==> config.mk <==
export PLATFORM = ihp-sg13g2
export DESIGN_NAME = sequential_divider9x4
export DESIGN_NICKNAME = d
export VERILOG_FILES = /design/src/rtl/sequential_divider9x4.sv
export SDC_FILE = /design/constraint.sdc
export NUM_CORES = 1
export LEC_CHECK = 0
export CAP_MARGIN = 20
export CORE_AREA = 35 35 126 129
export CTS_BUF_LIST = sg13g2_buf_8
export DETAILED_ROUTE_END_ITERATION = 8
export DIE_AREA = 0 0 161 164
export DONT_BUFFER_PORTS = 1
export HOLD_SLACK_MARGIN = 0.15
export PLACE_DENSITY_LB_ADDON = 0.12
export SLEW_MARGIN = 20
export SYNTH_ARGS = -nofsm -noshare
export SYNTH_HDL_FRONTEND = slang
export SYNTH_SLANG_ARGS = --single-unit
==> constraint.sdc <==
create_clock -name clk -period 1.25 [get_ports clk]
set_input_delay 0.3125 -clock clk [delete_from_list [all_inputs] [get_ports clk]]
set_output_delay 0.3125 -clock clk [all_outputs]
set_load 0.02 [all_outputs]
==> src/rtl/sequential_divider9x4.sv <==
// Multi-cycle unsigned restoring divider: N-bit dividend / M-bit divisor,
// one quotient bit per clock, start/busy/done handshake.
module sequential_divider9x4 #(
  parameter int unsigned N = 9,
  parameter int unsigned M = 4
) (
  input  logic         clk,
  input  logic         rst,
  input  logic         start,
  input  logic [N-1:0] dividend,
  input  logic [M-1:0] divisor,
  output logic         busy,
  output logic         done,
  output logic [N-1:0] quotient,
  output logic [M-1:0] remainder,
  output logic         dbz
);

  localparam int unsigned CW = $clog2(N + 1);

  typedef enum logic [1:0] {
    S_IDLE = 2'd0,
    S_RUN  = 2'd1,
    S_DONE = 2'd2
  } state_t;

  state_t         state_q, state_d;
  logic           load, step, finish;
  logic [CW-1:0]  count_q;
  logic [N-1:0]   dq_q;     // dividend bits shift out of the top, quotient bits shift in at the bottom
  logic [M-1:0]   dv_q;
  logic [M-1:0]   rem_q;    // restored partial remainder is always < divisor, so M bits suffice
  logic [M:0]     r_sh;
  logic           qbit;
  logic [M-1:0]   r_next;

  // State register
  always_ff @(posedge clk or posedge rst) begin
    if (rst) state_q <= S_IDLE;
    else     state_q <= state_d;
  end

  // Next-state and control strobes
  always_comb begin
    state_d = state_q;
    load    = 1'b0;
    step    = 1'b0;
    finish  = 1'b0;
    case (state_q)
      S_IDLE: begin
        if (start) begin
          load    = 1'b1;
          state_d = (divisor == '0) ? S_DONE : S_RUN;
        end
      end
      S_RUN: begin
        step = 1'b1;
        if (count_q == CW'(1)) state_d = S_DONE;
      end
      S_DONE: begin
        finish  = 1'b1;
        state_d = S_IDLE;
      end
      default: state_d = S_IDLE;
    endcase
  end

  // Restoring step: shift in next dividend bit, subtract divisor if it fits
  always_comb begin
    r_sh   = {rem_q, dq_q[N-1]};
    qbit   = (r_sh >= {1'b0, dv_q});
    r_next = qbit ? M'(r_sh - {1'b0, dv_q}) : r_sh[M-1:0];
  end

  // Datapath and registered outputs
  always_ff @(posedge clk or posedge rst) begin
    if (rst) begin
      busy      <= 1'b0;
      done      <= 1'b0;
      dbz       <= 1'b0;
      quotient  <= '0;
      remainder <= '0;
      count_q   <= '0;
      dq_q      <= '0;
      dv_q      <= '0;
      rem_q     <= '0;
    end else begin
      busy <= (state_d != S_IDLE);
      done <= finish;
      if (load) begin
        dq_q      <= dividend;
        dv_q      <= divisor;
        rem_q     <= '0;
        count_q   <= (divisor == '0) ? '0 : CW'(N);
        quotient  <= '0;
        remainder <= '0;
        dbz       <= 1'b0;
      end else if (step) begin
        rem_q   <= r_next;
        dq_q    <= {dq_q[N-2:0], qbit};
        count_q <= count_q - CW'(1);
      end
      if (finish) begin
        if (dv_q == '0) begin
          quotient  <= '1;
          remainder <= '0;
          dbz       <= 1'b1;
        end else begin
          quotient  <= dq_q;
          remainder <= rem_q;
          dbz       <= 1'b0;
        end
      end
    end
  end

endmodule

==> flow_metrics.env, run 1 <==
export IMPL_status="finished, final reports clean"
export IMPL_final_setup_tns_ns=0
export IMPL_fin_crit_ns=1.16
export IMPL_ff2ff_setup_slack_ns=0.09
export IMPL_worstMarginPinSlew_ns=0.303
export IMPL_row_count=24
export IMPL_die_area_mm2=0.0264
export IMPL_reg2regPathDepth=5
export IMPL_ys_warn_count=1
export IMPL_path_max_fanout=6
export IMPL_drv_slew=0
export IMPL_synth_mux_area_fraction_pct=2.57
export IMPL_gp_congestion=0.491
export IMPL_fanout_violations=0
export IMPL_clock_sink_count=39
export IMPL_mostFrequentLayoutCells="39 x dfrbpq_1, 33 x a22oi_1, 25 x buf_1"
export IMPL_slew_limit_headroom_pct=87.9
export IMPL_fin_crit_sh_pct=92.5
export IMPL_drt_first_pass_iters=4
export IMPL_ys_ff_latch=39
export IMPL_synth_compound_area_share_pct=18.7
export IMPL_syn_avg_cell_area_um2=17.0
export IMPL_root_buffer="buf_8"
export IMPL_worst_setup_path_end_kind="flop"
export IMPL_final_common_cell="dfrbpq_1"
export IMPL_cts_tree="built"
export IMPL_netlist_instances=208
export IMPL_synth_comb_area_leader="compound AO/OA/AOI/OAI gates"
export IMPL_synthTopCellsByArea="dfrbpq_1 54%, a22oi_1 10%, o21ai_1 4.6%"
export IMPL_crit_top_cell="a221oi_1"
export IMPL_p_sw_share_pct=28.9
export IMPL_synth_top_cell_area_share_pct=54.2
export IMPL_power_density_mw_per_mm2=1240
export IMPL_crit_cells=5
export IMPL_clkTransAtPathRegs_ns=0.03
export IMPL_drt_vias_per_instance=7.23
export IMPL_fin_skew_ns=0.00383
export IMPL_grt_pass1_wl_mm=11.1
export IMPL_intPower_mw=3.38
export IMPL_core_mm2=0.00823
export IMPL_yosys_area_share_simple_pct=17.8
export IMPL_pwr_share_seq_pct=56.4
export IMPL_grt_max_degree=9
export IMPL_clk_latency_ns=0.17
export IMPL_drtIter0Drc=131
export IMPL_p_leak_nw=291
export IMPL_io_buffers=0
export IMPL_wl_per_cell_um=30.9
export IMPL_antenna_found_initial=0
export IMPL_pwr_share_clk_pct=17.6
export IMPL_syn_area_mm2=0.00353
export IMPL_grtUsageTotal_pct=3.77
export IMPL_critical_path_class="reg -> reg"
export IMPL_htreeDepth=3
export IMPL_drc=0
export IMPL_synthXorXnorAreaFrac_pct=1.24
export IMPL_ys_types=28
export IMPL_finalWorstSetupSlack_ns=0.0940
export IMPL_arrival_ns=1.20
export IMPL_fill_cells=499
export IMPL_power_frac_comb_pct=26.1
export IMPL_start_kind="flop"
export IMPL_drv_cap=0
export IMPL_wirelength_mm=7.19
export IMPL_synth_top_area_cell="dfrbpq_1"
export IMPL_finalSetupViolCount=0
export IMPL_crit_family="simple AND/OR/NAND/NOR gates"
export IMPL_post_cts_setup_buffers=0
export IMPL_route_vias_total=1685
export IMPL_pin_count=32
export IMPL_crit_end="rem_q[2]$_DFFE_PP0P_"
export IMPL_path_cells="nand2b_2, a221oi_1, or4_2, a221oi_1, nand3b_1"
export IMPL_clockBufferDepth=2
export IMPL_p_sw_mw=1.38
export IMPL_die_y_um=164
export IMPL_area_growth_pct=8.69
export IMPL_grt_pass1_vias=1602
export IMPL_rsz0062_at_grt="no"
export IMPL_crit_required_ns=1.30
export IMPL_clock_fmax_ghz=0.865
export IMPL_drtAntennaViolNets=0
export IMPL_die_w_um=161
export IMPL_hold_buffers=0
export IMPL_diodes=0
export IMPL_initial_core_util_pct=42.9
export IMPL_seq_area_frac_synth_pct=54.2
export IMPL_cts_resized=0
export IMPL_hpwl_mm=5.79
export IMPL_nNetsFinal=250
export IMPL_cp_slowest_cell="or4_2"
export IMPL_layout_drive_gt1_share_pct=5.58
export IMPL_synth_fp_nets=224
export IMPL_r2r_end="rem_q[2]$_DFFE_PP0P_"
export IMPL_slowest_delay_ns=0.27
export IMPL_final_hold_viol_count=0
export IMPL_grt_remaining_overflow=0
export IMPL_critPathBufInv=0
export IMPL_setup_worst_path_start="dq_q[8]$_DFFE_PP0P_"
export IMPL_r2r_start="dq_q[8]$_DFFE_PP0P_"
export IMPL_place_ws_ns=0.126
export IMPL_cts_buffers=9
export IMPL_vdd_drop_max_v=0.0101
export IMPL_holdCritPathClass="in -> reg"
export IMPL_tapCellCount=0
-- power by group through the flow --
stage	logic [mW]	clock network, mW	registers [mW]
after floorplan	1.00	0	2.57
after global placement	1.17	0	2.70
after detailed placement	1.22	0	2.71
after CTS	1.23	0.858	2.70
after global routing	1.38	0.902	2.74
final	1.24	0.837	2.68
-- cells in the mapped netlist (all sizes together) --
cell / number
nand2: 15
or4: 3
inv: 17
a21oi: 9
mux2: 5
nor2b: 4
xnor2: 2
or3: 2
xor2: 1
nand3b: 3
nor2: 17
nand4: 1
o21ai: 18
nand2b: 7
nand3: 5
and3: 1
buf: 11
a22oi: 33
nor4: 5
dfrbpq: 39
and2: 4
nor3: 2
a221oi: 4
-- worst min-delay path by stage --
stage	slack [ns]	start	depth (start not counted)	endpoint
2_1_floorplan	0.30	dq_q[8]$_DFFE_PP0P_	2	dq_q[8]$_DFFE_PP0P_
4_1_cts	0.26	divisor[2]	1	dv_q[2]$_DFFE_PP0P_
3_3_place_gp	0.32	count_q[2]$_DFFE_PP0P_	2	count_q[2]$_DFFE_PP0P_
6_report	0.27	divisor[1]	1	dv_q[1]$_DFFE_PP0P_
5_1_grt	0.26	divisor[2]	1	dv_q[2]$_DFFE_PP0P_
3_5_place_dp	0.33	state_q[1]$_DFF_PP0_	1	state_q[0]$_DFF_PP0_
-- layout make-up --
class / count / area, um2 / area share [%]
Timing Repair Buffer: 26 / 191 / 4.97
Sequential cell: 39 / 1910 / 49.8
Multi-Input combinational cell: 141 / 1420 / 37.1
Clock buffer: 9 / 212 / 5.54
Inverter: 17 / 92.5 / 2.41
Clock inverter: 1 / 5.44 / 0.142
-- routing by layer --
layer / share of wire, % / GRT usage (%) / vias up / wire length, um
Metal1: - / - / 833 / -
Metal2: 50 / 9.46 / 805 / 3610
Metal3: 47 / 6.01 / 47 / 3370
Metal4: 2.9 / 0 / 0 / 212
Metal5: 0 / 0 / - / 0
-- sequential cells by signal, indices dropped and copies added, names as in the netlist --
| signal | flops |
|---|---|
| busy | 1 |
| count_q | 4 |
| dbz | 1 |
| done | 1 |
| dq_q | 9 |
| dv_q | 4 |
| quotient | 9 |
| rem_q | 4 |
| remainder | 4 |
| state_q | 2 |
-- cells by family after synthesis --
| kind of cell | count (synthesis) |
|---|---|
| AO/OA/AOI/OAI | 64 |
| buffers and inverters | 28 |
| XOR/XNOR | 3 |
| AND/OR/NAND/NOR | 69 |
| flip-flops | 39 |
| multiplexers | 5 |
-- through the flow --
step	hold slack (ns)	util [%]	cell area, um2	cells	power, mW
final	0.271	46.6	3830	233	4.76
after global routing	0.258	46.6	3830	233	5.03
after CTS	0.260	46.6	3830	233	4.78
after detailed placement	0.332	43.9	3620	223	3.93
after global placement	0.318	43.9	3620	223	3.86
after floorplan	0.296	-	3530	208	3.57
Note: power is estimated with default switching activity, not from simulation.
==> inputs of run 2 (changes only) <==
CORE_AREA = 35 35 132 135   (was 35 35 126 129)
DIE_AREA = 0 0 167 170   (was 0 0 161 164)
RECOVER_POWER = 50   (was unset)
==> flow_metrics.env, run 2 (synthesis gave the netlist of run 1 again) <==
export IMPL_holdCritPathClass="in -> reg"
export IMPL_nNetsFinal=251
export IMPL_wl_metal3_mm=3.47
export IMPL_drv_slew=0
export IMPL_gp_congestion=0.512
export IMPL_fin_skew_ns=0.00241
export IMPL_route_vias_total=1693
export IMPL_diodes=0
export IMPL_wl_metal2_mm=4.00
export IMPL_dr_wl_metal4_um=301
export IMPL_p_sw_share_pct=29.6
export IMPL_hpwl_mm=6.13
export IMPL_drt_first_pass_iters=4
export IMPL_worstMarginPinSlew_ns=0.328
export IMPL_post_cts_setup_buffers=0
export IMPL_wl_per_cell_um=33.2
export IMPL_mostFrequentLayoutCells="39 x dfrbpq_1, 33 x a22oi_1, 27 x buf_1"
export IMPL_grt_pass1_vias=1663
export IMPL_slew_limit_headroom_pct=86.9
export IMPL_fanout_violations=0
export IMPL_wirelength_mm=7.77
export IMPL_initial_core_util_pct=38.5
export IMPL_drt_vias_per_instance=7.24
export IMPL_pwr_share_seq_pct=56.1
export IMPL_worst_setup_path_end_kind="flop"
export IMPL_drtAntennaViolNets=0
export IMPL_slowest_delay_ns=0.26
export IMPL_fill_cells=578
export IMPL_grt_pass1_wl_mm=11.8
export IMPL_power_density_mw_per_mm2=1250
export IMPL_crit_cells=5
export IMPL_clock_sink_count=39
export IMPL_fin_total_pwr_mw=4.81
export IMPL_crit_required_ns=1.30
export IMPL_min_path_cells=2
export IMPL_ff2ff_setup_slack_ns=0.13
export IMPL_cts_buffers=9
export IMPL_fin_crit_sh_pct=89.8
export IMPL_critical_path_class="reg -> reg"
export IMPL_final_seq_area_mm2=0.00191
export IMPL_core_mm2=0.00916
export IMPL_final_hold_viol_count=0
export IMPL_p_leak_nw=347
export IMPL_grt_max_degree=9
export IMPL_multiInputGateArea_mm2=0.00142
export IMPL_row_count=25
export IMPL_hold_buffers=0
export IMPL_clock_fmax_ghz=0.891
export IMPL_root_buffer="buf_8"
export IMPL_die_w_um=167
export IMPL_vdd_drop_max_v=0.00728
export IMPL_die_y_um=170
export IMPL_dpl_cell_area_mm2=0.00364
export IMPL_power_frac_comb_pct=26.1
export IMPL_p_sw_mw=1.42
export IMPL_start_kind="flop"
export IMPL_clkTransAtPathRegs_ns=0.03
export IMPL_intPower_mw=3.38
export IMPL_status="finished, final reports clean"
export IMPL_clockBufferDepth=2
export IMPL_rsz0062_at_grt="no"
export IMPL_drc=0
export IMPL_die_area_mm2=0.0284
export IMPL_top_regs="dq_q (9), quotient (9)"
export IMPL_reg2regPathDepth=5
export IMPL_pin_count=32
export IMPL_layout_drive_gt1_share_pct=5.13
export IMPL_clk_latency_ns=0.17
export IMPL_tapCellCount=0
export IMPL_arrival_ns=1.17
export IMPL_final_setup_tns_ns=0
export IMPL_finalSetupViolCount=0
export IMPL_grt_remaining_overflow=0
export IMPL_pwr_share_clk_pct=17.8
export IMPL_antenna_found_initial=0
export IMPL_fin_crit_ns=1.12
export IMPL_io_buffers=0
export IMPL_fin_area_mm2=0.00384
export IMPL_area_growth_pct=8.85
export IMPL_drtIter0Drc=138
export IMPL_grtUsageTotal_pct=3.79
export IMPL_drv_cap=0
export IMPL_final_common_cell="dfrbpq_1"
export IMPL_cts_resized=0
export IMPL_critPathBufInv=0
export IMPL_crit_family="simple AND/OR/NAND/NOR gates"
export IMPL_path_max_fanout=6
export IMPL_cp_slowest_cell="a221oi_1"
export IMPL_cts_tree="built"
export IMPL_htreeDepth=3
export IMPL_path_cells="nand2b_2, a221oi_1, or4_2, a221oi_1, nand3b_1"
export IMPL_crit_top_cell="a221oi_1"
run 2: cell count changes in the layout (fill, tap and decap cells not counted), sizes merged:
cell	change
buf	+1
run 2: path summary, 6_finish.rpt:
kind                                        startpoint                  endpoint
worst max-delay path               dq_q[8]$_DFFE_PP0P_      rem_q[2]$_DFFE_PP0P_
min in group asynchronous                          rst   quotient[2]$_DFFE_PP0P_
worst min-delay path                             start      state_q[0]$_DFF_PP0_
worst max register to register     dq_q[8]$_DFFE_PP0P_      rem_q[2]$_DFFE_PP0P_
worst min register to register  count_q[2]$_DFFE_PP0P_    count_q[2]$_DFFE_PP0P_
max in group asynchronous                          rst  remainder[1]$_DFFE_PP0P_
run 2: layer usage:
layer   track usage, %  part of all wire [%]  vias to the layer above
Metal2            9.53                    51                      803
Metal1               -                     -                      842
Metal4               0                   3.9                        0
Metal5               0                     0                        -
Metal3            6.01                    45                       48
run 2: power groups by stage:
| stage | clock [mW] | sequential, mW | combinational (mW) |
|---|---|---|---|
| after CTS | 0.875 | 2.71 | 1.24 |
| after global routing | 0.922 | 2.75 | 1.39 |
| after global placement | 0 | 2.71 | 1.20 |
| after detailed placement | 0 | 2.72 | 1.24 |
| final | 0.856 | 2.70 | 1.25 |
| after floorplan | 0 | 2.57 | 1.00 |
run 2: worst reg2reg max path, delay by kind of cell (launching register included):
family	cells	stage delay, ns
DFF	1	0.21
AOI/OAI and AO/OA	2	0.34
and+or+nand+nor	3	0.45
run 2: metrics by stage:
step	hold slack, ns	worst slack (ns)	util, %	cells
after CTS	0.255	0.134	42.1	234
after detailed placement	0.329	0.145	39.7	224
final	0.263	0.128	41.9	234
after floorplan	0.296	0.0510	-	208
after global routing	0.251	0.0115	41.9	234
after global placement	0.320	0.183	39.7	224
run 2: cell type report:
class,count,share of cell area (%)
Clock inverter,1,0.142
Timing Repair Buffer,27,5.10
Clock buffer,9,5.53
Inverter,17,2.41
Multi-Input combinational cell,141,37.1
Sequential cell,39,49.8
==> inputs of run 3 (changes only) <==
==> constraint.sdc (replaced) <==
create_clock -name clk -period 1.25 [get_ports clk]
set_input_delay 0.1875 -clock clk [delete_from_list [all_inputs] [get_ports clk]]
set_output_delay 0.1875 -clock clk [all_outputs]
set_load 0.02 [all_outputs]
==> flow_metrics.env, run 3 (synthesis gave the netlist of run 1 again) <==
export IMPL_status="finished, final reports clean"
export IMPL_intPower_mw=3.41
export IMPL_fin_skew_ns=0.00183
export IMPL_antenna_found_initial=0
export IMPL_drtAntennaViolNets=0
export IMPL_clkTransAtPathRegs_ns=0.03
export IMPL_rsz0062_at_grt="no"
export IMPL_cp_slowest_cell="or4_2"
export IMPL_wirelength_mm=7.80
export IMPL_layout_drive_gt1_share_pct=5.86
export IMPL_drv_cap=0
export IMPL_power_frac_comb_pct=26.3
export IMPL_initial_core_util_pct=38.5
export IMPL_arrival_ns=1.18
export IMPL_place_ws_ns=0.0985
export IMPL_row_count=25
export IMPL_drv_slew=0
export IMPL_clock_fmax_ghz=0.890
export IMPL_nNetsFinal=256
export IMPL_grt_pass1_wl_mm=11.9
export IMPL_final_common_cell="dfrbpq_1"
export IMPL_core_mm2=0.00916
export IMPL_grt_max_degree=9
export IMPL_fanout_violations=0
export IMPL_die_area_mm2=0.0284
export IMPL_wl_per_cell_um=32.6
export IMPL_slew_limit_headroom_pct=88.6
export IMPL_power_density_mw_per_mm2=1230
export IMPL_cts_buffers=9
export IMPL_htreeDepth=3
export IMPL_clockBufferDepth=2
export IMPL_finalWorstSetupSlack_ns=0.126
export IMPL_final_hold_viol_count=0
export IMPL_crit_required_ns=1.30
export IMPL_final_setup_tns_ns=0
export IMPL_route_vias_total=1691
export IMPL_slowest_delay_ns=0.29
export IMPL_vdd_drop_max_v=0.00598
export IMPL_p_sw_mw=1.42
export IMPL_mostFrequentLayoutCells="39 x dfrbpq_1, 33 x a22oi_1, 24 x buf_1"
export IMPL_critPathBufInv=0
export IMPL_cts_resized=0
export IMPL_drt_first_pass_iters=4
export IMPL_pwr_share_seq_pct=55.8
export IMPL_path_cells="nand3b_1, a21oi_1, or4_2, a221oi_1, nand3b_1"
export IMPL_die_w_um=167
export IMPL_pwr_share_clk_pct=17.9
export IMPL_grt_pass1_vias=1672
export IMPL_crit_top_cell="nand3b_1"
export IMPL_io_buffers=0
export IMPL_fin_crit_ns=1.12
export IMPL_cts_tree="built"
export IMPL_gp_congestion=0.514
export IMPL_hpwl_mm=5.93
export IMPL_worst_setup_path_end_kind="flop"
export IMPL_clock_sink_count=39
export IMPL_path_max_fanout=6
export IMPL_root_buffer="buf_8"
export IMPL_start_kind="flop"
export IMPL_drtIter0Drc=158
export IMPL_grtUsageTotal_pct=3.80
export IMPL_die_y_um=170
export IMPL_grt_remaining_overflow=0
export IMPL_crit_family="simple AND/OR/NAND/NOR gates"
export IMPL_p_leak_nw=346
export IMPL_clk_latency_ns=0.17
export IMPL_critical_path_class="reg -> reg"
export IMPL_fin_crit_sh_pct=89.9
export IMPL_finalSetupViolCount=0
export IMPL_pin_count=32
export IMPL_holdCritPathClass="in -> reg"
export IMPL_top_regs="dq_q (9), quotient (9)"
export IMPL_drt_vias_per_instance=7.08
export IMPL_worstMarginPinSlew_ns=0.286
export IMPL_tapCellCount=0
export IMPL_diodes=0
export IMPL_p_sw_share_pct=29.4
export IMPL_area_growth_pct=11.5
export IMPL_drc=0
==> run 3: cell types whose count changed in the layout (fill, tap and decap cells not counted) <==
cell           delta
dlygate4sd3_1     +6
buf_1             -3
buf_2             +2
==> run 3: layout make-up <==
cell class              count  area (um2)
repair buffers             32         290
inverters                  17        92.5
fillers                   562        5230
clock inverters             1        5.44
multi-input cells         141        1420
flip-flops and latches     39        1910
clock buffers               9         212
==> run 3: worst paths after layout <==
check,startpoint,to,slack (ns),depth (start not counted)
setup / recovery,dq_q[8]$_DFFE_PP0P_,rem_q[2]$_DFFE_PP0P_,0.13,5
hold / removal,dividend[2],dq_q[2]$_DFFE_PP0P_,0.16,2
setup reg to reg,dq_q[8]$_DFFE_PP0P_,rem_q[2]$_DFFE_PP0P_,0.13,5
hold reg to reg,count_q[2]$_DFFE_PP0P_,count_q[2]$_DFFE_PP0P_,0.34,2
max in group asynchronous,rst,dq_q[1]$_DFFE_PP0P_,0.40,3
min in group asynchronous,rst,busy$_DFF_PP0_,0.30,1
==> run 3: power groups by stage <==
stage          combinational (mW)  clock, mW  sequential (mW)
2_1_floorplan                1.00          0             2.57
3_3_place_gp                 1.21          0             2.71
4_1_cts                      1.26      0.880             2.71
3_5_place_dp                 1.24          0             2.71
6_report                     1.27      0.866             2.69
5_1_grt                      1.42      0.929             2.74
==> run 3: through the flow <==
step                hold WS (ns)  std cells  util [%]  power [mW]  instance area [um2]
global placement           0.315        222      39.7        3.92                 3640
global route               0.160        239      42.9        5.10                 3930
CTS                        0.152        237      43.0        4.84                 3940
floorplan                  0.296        208         -        3.57                 3530
finish                     0.164        239      42.9        4.83                 3930
detailed placement         0.313        222      39.7        3.95                 3640
==> run 3: worst reg2reg max path: stages, from the launching register on <==
cell and delay, ns:
dfrbpq_1 0.22, nand3b_1 0.13, a21oi_1 0.10, or4_2 0.29, a221oi_1 0.16, nand3b_1 0.10
==> run 3: what timing repair did <==
item                                    in CTS  in global routing
endpoints found under the setup margin       0                  2
endpoints found under the hold margin        5                  1
hold buffers                                 5                  1
setup buffers                                0                  1
==> run 3: routing by layer <==
layer	routed length, um	track usage [%]	share of wire [%]
Metal5	2	0	0.026
Metal4	228	0.141	2.9
Metal3	3520	6.01	45
Metal2	4050	9.45	52
